File: config.mk
export PLATFORM = ihp-sg13g2
export DESIGN_NAME = uart_loader
export DESIGN_NICKNAME = d
export VERILOG_FILES = /design/src/rtl/uart_pkg.sv /design/src/rtl/uart_byte_reader.sv /design/src/rtl/uart_loader.sv
export SDC_FILE = /design/constraint.sdc
export NUM_CORES = 1
export LEC_CHECK = 0
export ABC_CLOCK_PERIOD_IN_PS = 1600
export BUFFER_PORTS_ARGS = -buffer_cell sg13g2_buf_4
export CORE_MARGIN = 30
export CORE_UTILIZATION = 56
export CTS_CLUSTER_DIAMETER = 60
export DETAILED_ROUTE_END_ITERATION = 7
export PLACE_DENSITY = 0.92
export SKIP_CTS_REPAIR_TIMING = 1
export SLEW_MARGIN = 20
export SYNTH_ARGS = -nofsm -noshare
export SYNTH_HDL_FRONTEND = slang
export SYNTH_SLANG_ARGS = --single-unit
File: constraint.sdc
create_clock -name clk -period 1.6 [get_ports clk]
set_input_delay 0.08 -clock clk [delete_from_list [all_inputs] [get_ports clk]]
set_output_delay 0.08 -clock clk [all_outputs]
set_load 0.01 [all_outputs]
File: src/rtl/uart_pkg.sv
// Shared UART register map, field positions and boot-loader state encoding.
package uart_pkg;

  localparam logic [5:0] UART_REG_CTRL = 6'h00;
  localparam logic [5:0] UART_RXBUF    = 6'h10;
  localparam logic [5:0] UART_TXBUF    = 6'h20;

  localparam int RX_PTR_LSB  = 8;
  localparam int TX_HEAD_LSB = 4;
  localparam int TX_PTR_LSB  = 0;

  typedef enum logic [2:0] {
    ST_SYNC     = 3'd0,
    ST_POLL     = 3'd1,
    ST_FETCH    = 3'd2,
    ST_WORD     = 3'd3,
    ST_DONE     = 3'd4,
    ST_ACK_WAIT = 3'd5,
    ST_ACK_DATA = 3'd6,
    ST_ACK_PTR  = 3'd7
  } ld_state_e;

  // Ring byte i lives in word {2'b01, i[3:2], 2'b00}, lane i[1:0].
  function automatic logic [5:0] rx_word_addr(input logic [3:0] ptr);
    return UART_RXBUF | {2'b00, ptr[3:2], 2'b00};
  endfunction

endpackage

File: src/rtl/uart_byte_reader.sv
// Receive-ring cursor: tracks the loader's read pointer and extracts the next byte.
module uart_byte_reader
  import uart_pkg::*;
(
  input  logic        clk,
  input  logic        rst,
  input  logic        sync_i,
  input  logic        fetch_i,
  input  logic [31:0] uart_rdata_i,
  output logic [5:0]  ring_addr_o,
  output logic        avail_o,
  output logic [7:0]  byte_o
);

  logic [3:0] rd_ptr_q;
  logic [3:0] rd_ptr_d;
  logic [3:0] rx_ptr_s;

  assign rx_ptr_s = uart_rdata_i[RX_PTR_LSB +: 4];

  // SYNC adopts the UART's write pointer so stale ring contents are skipped.
  always_comb begin
    rd_ptr_d = rd_ptr_q;
    if (sync_i) begin
      rd_ptr_d = rx_ptr_s;
    end else if (fetch_i) begin
      rd_ptr_d = rd_ptr_q + 4'd1;
    end else begin
      rd_ptr_d = rd_ptr_q;
    end
  end

  always_ff @(posedge clk) begin
    if (rst) begin
      rd_ptr_q <= 4'd0;
    end else begin
      rd_ptr_q <= rd_ptr_d;
    end
  end

  assign ring_addr_o = rx_word_addr(rd_ptr_q);
  assign avail_o     = (rx_ptr_s != rd_ptr_q);
  assign byte_o      = uart_rdata_i[{rd_ptr_q[1:0], 3'b000} +: 8];

endmodule

File: src/rtl/uart_loader.sv
// Boot loader: drains a word-count header plus little-endian words from the UART into instruction RAM.
// Optional checksum acknowledge over the TX ring is enabled by defining UART_LOADER_ACK_EN.
module uart_loader
  import uart_pkg::*;
#(
  parameter int ADDR_W = 10
) (
  input  logic              clk,
  input  logic              rst,
  output logic [5:0]        uart_addr,
  input  logic [31:0]       uart_rdata,
  output logic [31:0]       uart_wdata,
  output logic              uart_we,
  output logic [ADDR_W-1:0] mem_addr,
  output logic [31:0]       mem_wdata,
  output logic              mem_we,
  output logic              cpu_rst,
  output logic              done
);

  ld_state_e         state_q, state_d;
  logic [1:0]        byte_cnt_q, byte_cnt_d;
  logic [31:0]       shift_q, shift_d;
  logic [31:0]       words_left_q, words_left_d;
  logic              hdr_q, hdr_d;
  logic [ADDR_W-1:0] mem_addr_q, mem_addr_d;
  logic              full_q, full_d;
`ifdef UART_LOADER_ACK_EN
  logic [7:0]        sum_q, sum_d;
  logic [3:0]        tx_ptr_q, tx_ptr_d;
`endif

  logic [5:0] ring_addr_s;
  logic       avail_s;
  logic [7:0] byte_s;

  uart_byte_reader u_reader (
    .clk          (clk),
    .rst          (rst),
    .sync_i       (state_q == ST_SYNC),
    .fetch_i      (state_q == ST_FETCH),
    .uart_rdata_i (uart_rdata),
    .ring_addr_o  (ring_addr_s),
    .avail_o      (avail_s),
    .byte_o       (byte_s)
  );

  always_ff @(posedge clk) begin
    if (rst) begin
      state_q <= ST_SYNC;
    end else begin
      state_q <= state_d;
    end
  end

  // Next state; after the final payload word the ACK build detours via the TX handshake.
  always_comb begin
    state_d = state_q;
    case (state_q)
      ST_SYNC:  state_d = ST_POLL;
      ST_POLL:  state_d = avail_s ? ST_FETCH : ST_POLL;
      ST_FETCH: state_d = (byte_cnt_q == 2'd3) ? ST_WORD : ST_POLL;
      ST_WORD: begin
        if (hdr_q) begin
          state_d = (shift_q == 32'd0) ? ST_DONE : ST_POLL;
        end else if (words_left_q == 32'd1) begin
`ifdef UART_LOADER_ACK_EN
          state_d = ST_ACK_WAIT;
`else
          state_d = ST_DONE;
`endif
        end else begin
          state_d = ST_POLL;
        end
      end
      ST_DONE:  state_d = ST_DONE;
`ifdef UART_LOADER_ACK_EN
      ST_ACK_WAIT: begin
        if (uart_rdata[TX_HEAD_LSB +: 4] == uart_rdata[TX_PTR_LSB +: 4]) begin
          state_d = ST_ACK_DATA;
        end else begin
          state_d = ST_ACK_WAIT;
        end
      end
      ST_ACK_DATA: state_d = ST_ACK_PTR;
      ST_ACK_PTR:  state_d = ST_DONE;
`endif
      default:  state_d = ST_SYNC;
    endcase
  end

  // Byte assembly, word bookkeeping and write-address advance.
  always_comb begin
    byte_cnt_d   = byte_cnt_q;
    shift_d      = shift_q;
    words_left_d = words_left_q;
    hdr_d        = hdr_q;
    mem_addr_d   = mem_addr_q;
    full_d       = full_q;
`ifdef UART_LOADER_ACK_EN
    sum_d        = sum_q;
    tx_ptr_d     = tx_ptr_q;
`endif
    case (state_q)
      ST_SYNC: begin
        hdr_d      = 1'b1;
        byte_cnt_d = 2'd0;
      end
      ST_FETCH: begin
        shift_d[{byte_cnt_q, 3'b000} +: 8] = byte_s;
        byte_cnt_d = byte_cnt_q + 2'd1;
`ifdef UART_LOADER_ACK_EN
        if (!hdr_q) begin
          sum_d = sum_q + byte_s;
        end else begin
          sum_d = sum_q;
        end
`endif
      end
      ST_WORD: begin
        if (hdr_q) begin
          words_left_d = shift_q;
          hdr_d        = 1'b0;
        end else begin
          words_left_d = words_left_q - 32'd1;
          // Once the address wraps the RAM is full; later words are only consumed.
          if (!full_q) begin
            mem_addr_d = mem_addr_q + 1'b1;
            full_d     = (mem_addr_q == {ADDR_W{1'b1}});
          end else begin
            mem_addr_d = mem_addr_q;
          end
        end
      end
`ifdef UART_LOADER_ACK_EN
      ST_ACK_WAIT: tx_ptr_d = uart_rdata[TX_PTR_LSB +: 4];
`endif
      default: begin
        hdr_d = hdr_q;
      end
    endcase
  end

  always_ff @(posedge clk) begin
    if (rst) begin
      byte_cnt_q   <= 2'd0;
      shift_q      <= 32'd0;
      words_left_q <= 32'd0;
      hdr_q        <= 1'b1;
      mem_addr_q   <= {ADDR_W{1'b0}};
      full_q       <= 1'b0;
`ifdef UART_LOADER_ACK_EN
      sum_q        <= 8'd0;
      tx_ptr_q     <= 4'd0;
`endif
    end else begin
      byte_cnt_q   <= byte_cnt_d;
      shift_q      <= shift_d;
      words_left_q <= words_left_d;
      hdr_q        <= hdr_d;
      mem_addr_q   <= mem_addr_d;
      full_q       <= full_d;
`ifdef UART_LOADER_ACK_EN
      sum_q        <= sum_d;
      tx_ptr_q     <= tx_ptr_d;
`endif
    end
  end

  // Bus outputs decoded from state; the UART read path stays combinational.
  always_comb begin
    uart_addr  = UART_REG_CTRL;
    uart_wdata = 32'd0;
    uart_we    = 1'b0;
    case (state_q)
      ST_FETCH: uart_addr = ring_addr_s;
`ifdef UART_LOADER_ACK_EN
      ST_ACK_DATA: begin
        uart_addr  = UART_TXBUF | {2'b00, tx_ptr_q[3:2], 2'b00};
        uart_wdata = {4{sum_q}};
        uart_we    = 1'b1;
      end
      ST_ACK_PTR: begin
        uart_addr  = UART_REG_CTRL;
        uart_wdata = {28'd0, tx_ptr_q + 4'd1};
        uart_we    = 1'b1;
      end
`endif
      default: uart_addr = UART_REG_CTRL;
    endcase
  end

  assign mem_addr  = mem_addr_q;
  assign mem_wdata = shift_q;
  assign mem_we    = (state_q == ST_WORD) && !hdr_q && !full_q;
  assign done      = (state_q == ST_DONE);
  assign cpu_rst   = (state_q != ST_DONE);

endmodule

# ---- Word level (Yosys, flattened, before mapping)
# Cells that the tools add are included.
dict set report op_classes {
  mux 14
  n_div 0
  eq_ne 9
  n_shift 3
  reduce_logical 10
  bitwise 2
  n_lt_le_gt_ge 0
  n_addsub 5
  n_mul 0
}
# operator n
set op_table {}
lappend op_table {{$bwmux W32} 1}
lappend op_table {{$eq A32 B1 Y1 const B} 1}
lappend op_table {{$logic_not A32 Y1} 1}
lappend op_table {{$mux W32} 1}
lappend op_table {{$shift A8 B7 Y32 const A} 1}
lappend op_table {{$shiftx A32 B6 Y8} 1}
lappend op_table {{$shiftx A8 B7 Y32} 1}
lappend op_table {{$sub A32 B1 Y32 const B} 1}
lappend op_table {{$pmux W3 S5} 1}
lappend op_table {{$add A10 B1 Y10 const B} 1}
lappend op_table {{$eq A10 B10 Y1 const B} 1}
lappend op_table {{$mux W3} 3}
lappend op_table {{$mux W4} 2}
lappend op_table {{$neg A5 Y7} 1}
lappend op_table {{$eq A3 B2 Y1 const B} 2}
lappend op_table {{$mux W5} 1}
lappend op_table {{$add A4 B1 Y4 const B} 1}
lappend op_table {{$mux W2} 2}
lappend op_table {{$ne A4 B4 Y1} 1}
lappend op_table {{$pmux W2 S2} 1}
lappend op_table {{$reduce_bool A2 Y1} 2}
lappend op_table {{$eq A3 B1 Y1 const B} 1}
lappend op_table {{$eq A3 B3 Y1 const B} 1}
lappend op_table {{$logic_not A3 Y1} 1}
lappend op_table {{other kinds (10)} 13}
dict set report word_totals {
  n_memories 0
  reg_bits 85
  ram_bits 0
  input_bits 34
  output_inout_bits 84
  mem_bits_ro 0
  word_cells 51
  latch_bits 0
}

# ---- Longest topological paths before layout
# Gate-level depths: netlist of run 1.
dict set report depth {
  depth_word 4
  depth_mapped 9
  depth_no_buf 6
}

# ---- Cells and area by module
# A second synthesis of run 1 with hierarchy kept.
dict set report unflattened {
  cells_unflattened 609
  area_unflattened_um2 9611.7
}
# module n_inst area_each_um2 cells_per_inst seq_area_each_um2
set by_module_without_submodules {}
lappend by_module_without_submodules {uart_loader 1 8758.9 564 3968.1}
lappend by_module_without_submodules {uart_byte_reader 1 852.8 45 196.0}

# ---- Worst setup path after synthesis of run 1
# No wires, ideal clock.
dict set report synth_timing {
  path_kind {reg-to-reg}
  startpoint {reg words_left_q[12]}
  endpoint {reg words_left_q[29]}
  setup_ns 0.124
  path_stages_with_launch 9
  arrival_time_ns 1.223
  required_ns 1.476
  path_buffers 3
  setup_slack_ns 0.252
  synth_period_minus_slack_ns 1.348
  cell_sequence {dfrbpq_1 > buf_4 > or3_1 > buf_1 > or4_1 > buf_2 > nor4_1 > mux2_2 > a21oi_2}
}
dict set report synth_between {
  elab_chain_len 2
}
# item line_no
set synth_lines {}
lappend synth_lines {{from (decl)} uart_loader.sv:24} ;# logic [31:0] words_left_q, words_left_d;
lappend synth_lines {{from (signal assigned)} uart_loader.sv:159} ;# words_left_q <= words_left_d;
lappend synth_lines {{$sub A32 B1 Y32} uart_loader.sv:125} ;# words_left_d = words_left_q - 32'd1;
lappend synth_lines {{$mux W32} uart_loader.sv:121} ;# if (hdr_q) begin
# No other way between the ends.
# A chain may end at the register's enable or synchronous reset.

# ---- Final worst setup path of run 1
dict set report layout_timing {
  startpoint {reg words_left_q[25]}
  endpoint {reg words_left_q[29]}
}
# The elaborated chain is that of the path after synthesis.

==> impl_table.tex, run 1 <==
\begin{tabular}{lr}
\hline
Metric & Value \\
\hline
\multicolumn{2}{l}{\textbf{Outcome}} \\
\quad Outcome & finished, violations left \\
\quad Violated checks & fanout limit \\
\multicolumn{2}{l}{\textbf{Floorplan}} \\
\quad Core footprint & 16600 um2 \\
\quad Die span in y & 190 um \\
\quad Well-tap cell count & 0 \\
\quad Total number of placement rows & 34 \\
\quad Die ar. & 36000 um2 \\
\quad Effective utilization at floorplan & 56.9\% \\
\quad Die extent in x & 190 um \\
\quad Number of primary I/O pins & 118 \\
\multicolumn{2}{l}{\textbf{Worst setup path}} \\
\quad Data arrival, critical path & 1730 ps \\
\quad Worst-path maximum fanout & 5 \\
\quad Crit start category & flop \\
\quad Setup slack, reg-to-reg & 90 ps \\
\quad Last element of the critical path & words\_left\_q[29] \\
\quad Startpoint-to-endpoint class of the critical path & flop to flop \\
\quad Number of cells traversed by the worst register-to-register path & 6 \\
\quad Crit. End Element & flop \\
\quad Worst reg2reg path endpoint & words\_left\_q[29] \\
\quad CP startpoint & words\_left\_q[25] \\
\quad Critical path required time & 1820 ps \\
\quad Beginning of the worst register-to-register path & words\_left\_q[25] \\
\multicolumn{2}{l}{\textbf{Timing}} \\
\quad Number of max-fanout violations in the final report & 1 \\
\quad RSZ-0062 raised after global routing & false \\
\quad Count of final setup violators & 0 \\
\quad Worst slew pin tran & 383 ps \\
\quad Post-route minimum period & 1510 ps \\
\quad Final Hold Vio Count & 0 \\
\quad Final Cycle Share & 94.6\% \\
\quad Setup clock skew after layout & 5.25 ps \\
\quad Number of max-slew violations in the final report & 0 \\
\quad Worst hold margin & 43.5 ps \\
\quad Crit path setup slack, layout & 87.1 ps \\
\quad Worst relative slew slack & 84.7\% \\
\quad Highest Clock Rate & 661 MHz \\
\quad Final TNS setup & 0 ps \\
\multicolumn{2}{l}{\textbf{Global routing}} \\
\quad Grt Metal3 use & 13.1\% \\
\quad Via count of the first global-routing pass & 5024 \\
\quad Remaining Overflow, GRT & 0 \\
\quad Metal2 usage & 22.6\% \\
\quad Initial antenna violation count & 0 \\
\quad Total routing resource utilization after global routing & 8.74\% \\
\quad Global Route Metal4 Usage & 0.344\% \\
\quad Pin count of the biggest net entering global routing & 17 \\
\quad First-pass GRT wire length & 35700 um \\
\quad Gr busiest metal & Metal2 \\
\multicolumn{2}{l}{\textbf{Pwr}} \\
\quad Net switching fraction of the power & 20.0\% \\
\quad Cell-internal power & 3.99 mW \\
\quad Proportion of power drawn by the clock network & 26.9\% \\
\quad Worst vdd rail ir drop & 5.57 mV \\
\quad Overall Power & 4.98 mW \\
\quad Power density relative to cell area & 426 nW/um2 \\
\quad Leak & 382 nW \\
\quad Flop pwr share & 59.9\% \\
\quad Combinational share of power & 13.2\% \\
\quad Net switching power of the design & 0.996 mW \\
\multicolumn{2}{l}{\textbf{Drt}} \\
\quad Average vias per placed instance & 6.30 \\
\quad Routed length per placed instance & 28.7 um \\
\quad Remaining antenna violation count after routing & 0 \\
\quad Detailed-routing iteration count for the pre-antenna-repair pass & 4 \\
\quad Routed vias & 5210 \\
\quad Final wirelength & 23700 um \\
\quad DRC & 0 \\
\quad Starting DRC count in detailed routing & 470 \\
\multicolumn{2}{l}{\textbf{Placement}} \\
\quad HPWL after DPL & 19200 um \\
\quad Post-place setup slack & 96.1 ps \\
\quad Final GP Congestion & 0.592 \\
\quad DP Area & 11200 um2 \\
\quad Number of placed cells counting well taps & 794 \\
\quad Port-buffer cells & 81 \\
\multicolumn{2}{l}{\textbf{Yosys}} \\
\quad Synthesis warning total & 1 \\
\quad Cell count after synthesis & 627 \\
\quad Synth Register Bits & 85 \\
\quad Number of distinct standard cells referenced by the synthesized netlist & 38 \\
\quad Most instantiated flip-flop cell in the synthesis netlist & sg13g2\_dfrbpq\_1 \\
\quad Netlist Area Pre-Place & 9430 um2 \\
\quad Synth top area cells & sg13g2\_dfrbpq\_1, sg13g2\_a21oi\_1, sg13g2\_nand2\_1 \\
\quad Area share of the largest cell type after synthesis & 44.1\% \\
\quad Syn\_area\_per\_cell & 15.0 um2 \\
\quad Share of synthesized area occupied by flip-flops and latches & 44.1\% \\
\quad Cell type with the highest aggregate area in the netlist & sg13g2\_dfrbpq\_1 \\
\multicolumn{2}{l}{\textbf{Final layout}} \\
\quad Utilization of the core after routing & 70.4\% \\
\quad Number of fillers in the final layout & 762 \\
\quad Final cell count without fillers & 827 \\
\quad Proportion of layout cells with a drive suffix above 1 & 13.9\% \\
\quad Sequential standard cell area & 4160 um2 \\
\quad Antenna fix cells & 0 \\
\quad Multi-input logic area & 4490 um2 \\
\quad Final nets & 852 \\
\quad Area added between synthesis and finish & 23.9\% \\
\quad Final design instance area without fill & 11700 um2 \\
\multicolumn{2}{l}{\textbf{CTS}} \\
\quad Later-pin clock latency in the skew report & 340 ps \\
\quad Clock buffers created by TritonCTS & 17 \\
\quad TritonCTS clock tree & built \\
\quad Clock Sinks & 85 \\
\quad Clock-pin slew on the worst setup and hold paths & 40 ps \\
\quad Maximum level of the CTS H-tree & 4 \\
\quad CTS root buffer & sg13g2\_buf\_4 \\
\quad Clk buf depth & 2 \\
\multicolumn{2}{l}{\textbf{Hold path}} \\
\quad Hold crit path type & input port to flop \\
\quad Launch instance of the worst min-delay path & uart\_rdata[11] \\
\multicolumn{2}{l}{\textbf{Flow run}} \\
\quad Count of maximum capacitance violations & 0 \\
\hline
\end{tabular}
[cell families after synthesis]
logic type / share of synthesized area (%)
other cells: 0.154
mux: 4.40
xor+xnor: 2.15
flops: 44.1
simple gates: 26.1
buf+inv: 8.17
compound gates: 14.9
[worst min path at each step]
stage / cells after the start / end / slack (ps)
after detailed placement: 2 / words_left_q[29] / 250
after floorplan: 0 / mem_wdata[22] / 270
after CTS: 2 / words_left_q[29] / -110
after global placement: 2 / words_left_q[29] / 240
after global routing: 4 / u_reader.rd_ptr_q[0] / 50
final: 4 / u_reader.rd_ptr_q[3] / 40
[cells in the mapped netlist (3+ instances only)]
cell	instances
sg13g2_xnor2_1	6
sg13g2_nand3_1	13
sg13g2_and4_1	3
sg13g2_nor4_1	20
sg13g2_nor2_1	33
sg13g2_a21o_1	8
sg13g2_and2_1	20
sg13g2_and3_1	6
sg13g2_buf_1	77
sg13g2_nand2b_1	12
sg13g2_or4_1	8
sg13g2_a21oi_1	75
sg13g2_a221oi_1	3
sg13g2_inv_1	10
sg13g2_a22oi_1	18
sg13g2_o21ai_1	41
sg13g2_or2_1	10
sg13g2_nand2_1	82
sg13g2_dfrbpq_1	85
sg13g2_xor2_1	8
sg13g2_mux4_1	8
sg13g2_buf_2	10
sg13g2_nand3b_1	4
sg13g2_nor3_2	4
sg13g2_buf_4	3
sg13g2_mux2_1	5
sg13g2_nor4_2	5
sg13g2_nor3_1	21
sg13g2_nand4_1	9
sg13g2_or3_1	4
sg13g2_nor2b_1	9
[registers in the layout (all words and copies together), names as in the netlist]
| signal | cells |
|---|---|
| hdr_q | 1 |
| u_reader.rd_ptr_q | 4 |
| mem_addr | 10 |
| full_q | 1 |
| state_q | 3 |
| mem_wdata | 32 |
| words_left_q | 32 |
| byte_cnt_q | 2 |
[metal layers]
metal | share of wire (%) | wire [um]
Metal2 | 51 | 12000
Metal3 | 43 | 10200
Metal4 | 6.2 | 1480
Metal5 | 0.089 | 21
[final cells by class]
type                            instances  share of cell area (%)
Sequential cell                        85                    35.6
Multi-Input combinational cell        439                    38.4
Tie cell                              121                    7.51
Inverter                               10                   0.466
Clock inverter                         11                   0.512
Clock buffer                           17                    3.35
Timing Repair Buffer                  144                    14.2
[worst max-delay path, stage by stage (launching register included)]
cell,delay (ps)
sg13g2_dfrbpq_1,220
sg13g2_nor4_1,360
sg13g2_nand4_1,200
sg13g2_buf_2,140
sg13g2_nor4_1,170
sg13g2_mux2_2,240
sg13g2_a21oi_2,60
[power groups by stage]
stage / Sequential (mW) / Combinational (mW) / Clock, mW
global placement: 3.01 / 0.594 / 0
CTS: 2.98 / 0.622 / 1.35
detailed placement: 3.01 / 0.617 / 0
finish: 2.98 / 0.659 / 1.34
floorplan: 2.99 / 0.452 / 0
global route: 2.98 / 0.716 / 1.44
[cell usage in the layout, fill, tap and decap left out, drive strengths merged, types with 25 or more instances in the layout]
| cell type | count |
|---|---|
| dfrbpq | 85 |
| nand2 | 83 |
| nor3 | 25 |
| o21ai | 41 |
| tielo | 36 |
| a21oi | 76 |
| nor2 | 33 |
| nor4 | 25 |
| tiehi | 85 |
| buf | 160 |
Power figures use the tool's default switching activity.
==> inputs of run 2 (changes only) <==
==> constraint.sdc (replaced) <==
create_clock -name clk -period 1.6 [get_ports clk]
set_input_delay 0 -clock clk [delete_from_list [all_inputs] [get_ports clk]]
set_output_delay 0 -clock clk [all_outputs]
set_load 0.01 [all_outputs]
==> impl_table.tex, run 2 (synthesis results as in run 1) <==
\begin{tabular}{lr}
\hline
Metric & Value \\
\hline
\multicolumn{2}{l}{\textbf{Final layout}} \\
\quad Antenna fix cells & 0 \\
\quad Number of fillers in the final layout & 776 \\
\quad Area added between synthesis and finish & 24.2\% \\
\quad Final cell count without fillers & 827 \\
\quad Proportion of layout cells with a drive suffix above 1 & 14.1\% \\
\quad Sequential standard cell area & 4160 um2 \\
\quad Multi-input logic area & 4490 um2 \\
\quad Most used cells in the layout excluding fill and tap cells & sg13g2\_dfrbpq\_1, sg13g2\_tiehi, sg13g2\_buf\_4 \\
\quad Final nets & 852 \\
\multicolumn{2}{l}{\textbf{Drt}} \\
\quad Final wirelength & 23400 um \\
\quad Starting DRC count in detailed routing & 386 \\
\quad Remaining antenna violation count after routing & 0 \\
\quad Routed length per placed instance & 28.3 um \\
\quad Detailed-routing iteration count for the pre-antenna-repair pass & 4 \\
\quad DRC & 0 \\
\quad Average vias per placed instance & 6.21 \\
\quad Routed vias & 5138 \\
\multicolumn{2}{l}{\textbf{Hold path}} \\
\quad Hold crit path type & input port to flop \\
\quad Endpoint, Worst Hold & u\_reader.rd\_ptr\_q[1] \\
\quad Launch instance of the worst min-delay path & uart\_rdata[9] \\
\quad Cell count of the worst hold path & 4 \\
\multicolumn{2}{l}{\textbf{Timing}} \\
\quad Final Hold Vio Count & 0 \\
\quad Final Cycle Share & 91.0\% \\
\quad Setup clock skew after layout & 5.01 ps \\
\quad Post-route minimum period & 1460 ps \\
\quad Number of max-slew violations in the final report & 0 \\
\quad Final TNS setup & 0 ps \\
\quad Highest Clock Rate & 687 MHz \\
\quad Count of final setup violators & 0 \\
\quad Worst hold margin & 50.5 ps \\
\quad Number of max-fanout violations in the final report & 1 \\
\quad Crit path setup slack, layout & 144 ps \\
\quad Worst slew pin tran & 356 ps \\
\quad Worst relative slew slack & 85.8\% \\
\quad RSZ-0062 raised after global routing & false \\
\multicolumn{2}{l}{\textbf{Placement}} \\
\quad Port-buffer cells & 81 \\
\quad Post-place setup slack & 103 ps \\
\quad HPWL after DPL & 19000 um \\
\quad Number of placed cells counting well taps & 793 \\
\quad Final GP Congestion & 0.591 \\
\multicolumn{2}{l}{\textbf{Pwr}} \\
\quad Overall Power & 4.98 mW \\
\quad Leak & 379 nW \\
\quad Net switching fraction of the power & 20.0\% \\
\quad Cell-internal power & 3.99 mW \\
\quad Flop pwr share & 59.9\% \\
\quad Net switching power of the design & 0.996 mW \\
\quad Combinational share of power & 13.1\% \\
\quad Proportion of power drawn by the clock network & 27.0\% \\
\quad Power density relative to cell area & 425 nW/um2 \\
\quad Worst vdd rail ir drop & 5.15 mV \\
\multicolumn{2}{l}{\textbf{Flow run}} \\
\quad Count of maximum capacitance violations & 0 \\
\multicolumn{2}{l}{\textbf{CTS}} \\
\quad Clk buf depth & 2 \\
\quad Later-pin clock latency in the skew report & 340 ps \\
\quad TritonCTS clock tree & built \\
\quad CTS root buffer & sg13g2\_buf\_4 \\
\quad Maximum level of the CTS H-tree & 4 \\
\quad Clock-pin slew on the worst setup and hold paths & 40 ps \\
\quad Clock Sinks & 85 \\
\quad Clock buffers created by TritonCTS & 17 \\
\multicolumn{2}{l}{\textbf{Outcome}} \\
\quad Outcome & finished, violations left \\
\quad Violated checks & fanout limit \\
\multicolumn{2}{l}{\textbf{Global routing}} \\
\quad Initial antenna violation count & 0 \\
\quad Pin count of the biggest net entering global routing & 17 \\
\quad Via count of the first global-routing pass & 4881 \\
\quad Total routing resource utilization after global routing & 8.58\% \\
\quad First-pass GRT wire length & 35300 um \\
\quad Remaining Overflow, GRT & 0 \\
\multicolumn{2}{l}{\textbf{Worst setup path}} \\
\quad Critical path required time & 1810 ps \\
\quad Worst-path maximum fanout & 5 \\
\quad Setup slack, reg-to-reg & 140 ps \\
\quad Beginning of the worst register-to-register path & words\_left\_q[18] \\
\quad Worst reg2reg path endpoint & words\_left\_q[30] \\
\quad Startpoint-to-endpoint class of the critical path & flop to flop \\
\quad Number of cells traversed by the worst register-to-register path & 6 \\
\quad Crit. End Element & flop \\
\quad Data arrival, critical path & 1670 ps \\
\quad Crit start category & flop \\
\multicolumn{2}{l}{\textbf{Floorplan}} \\
\quad Die span in y & 190 um \\
\quad Effective utilization at floorplan & 56.9\% \\
\quad Die ar. & 36000 um2 \\
\quad Total number of placement rows & 34 \\
\quad Die extent in x & 190 um \\
\quad Core footprint & 16600 um2 \\
\quad Well-tap cell count & 0 \\
\quad Number of primary I/O pins & 118 \\
\hline
\end{tabular}
## run 2: cell types whose count changed in the layout (fill, tap and decap cells not counted), sizes merged
cell,change
buf,-3
dlygate4sd3,+3
## run 2: worst max path at each step
stage	start	endpoint	slack [ps]
after floorplan	words_left_q[12]	words_left_q[29]	250
after global placement	words_left_q[8]	words_left_q[15]	190
after detailed placement	words_left_q[8]	words_left_q[19]	100
after CTS	words_left_q[8]	words_left_q[19]	80
after global routing	words_left_q[12]	words_left_q[30]	60
final	words_left_q[18]	words_left_q[30]	140
## run 2: power by group through the flow
stage,Sequential (mW),Clock (mW),Combinational [mW]
5_1_grt,2.99,1.44,0.705
2_1_floorplan,2.99,0,0.452
4_1_cts,2.98,1.36,0.620
3_3_place_gp,3.01,0,0.594
6_report,2.99,1.35,0.651
3_5_place_dp,3.02,0,0.615
## run 2: layout make-up
cell class	count	share of cell area, %
repair buffers	144	14.4
clock buffers	17	3.34
flip-flops and latches	85	35.5
inverters	10	0.464
clock inverters	11	0.511
tie cells	121	7.49
multi-input cells	439	38.3
## run 2: critical path, cell delays in order (launching register included)
cell and delay, ps:
sg13g2_dfrbpq_1 220, sg13g2_nor3_1 250, sg13g2_nand2_1 250, sg13g2_buf_2 150
sg13g2_nor4_1 200, sg13g2_mux2_1 220, sg13g2_o21ai_1 40
## run 2: per-layer routing
metal | global-route usage, % | vias to the layer above | wire (um)
Metal1 | - | 2509 | -
Metal2 | 22.2 | 2376 | 11900
Metal3 | 13.0 | 249 | 10100
Metal4 | 0.123 | 4 | 1400
Metal5 | 0 | - | 7
## run 2: per-stage QoR
step                instance area (um2)  utilization (%)
floorplan                         10300                -
global placement                  11200             67.4
detailed placement                11200             67.4
CTS                               11600             70.1
global route                      11700             70.6
finish                            11700             70.6
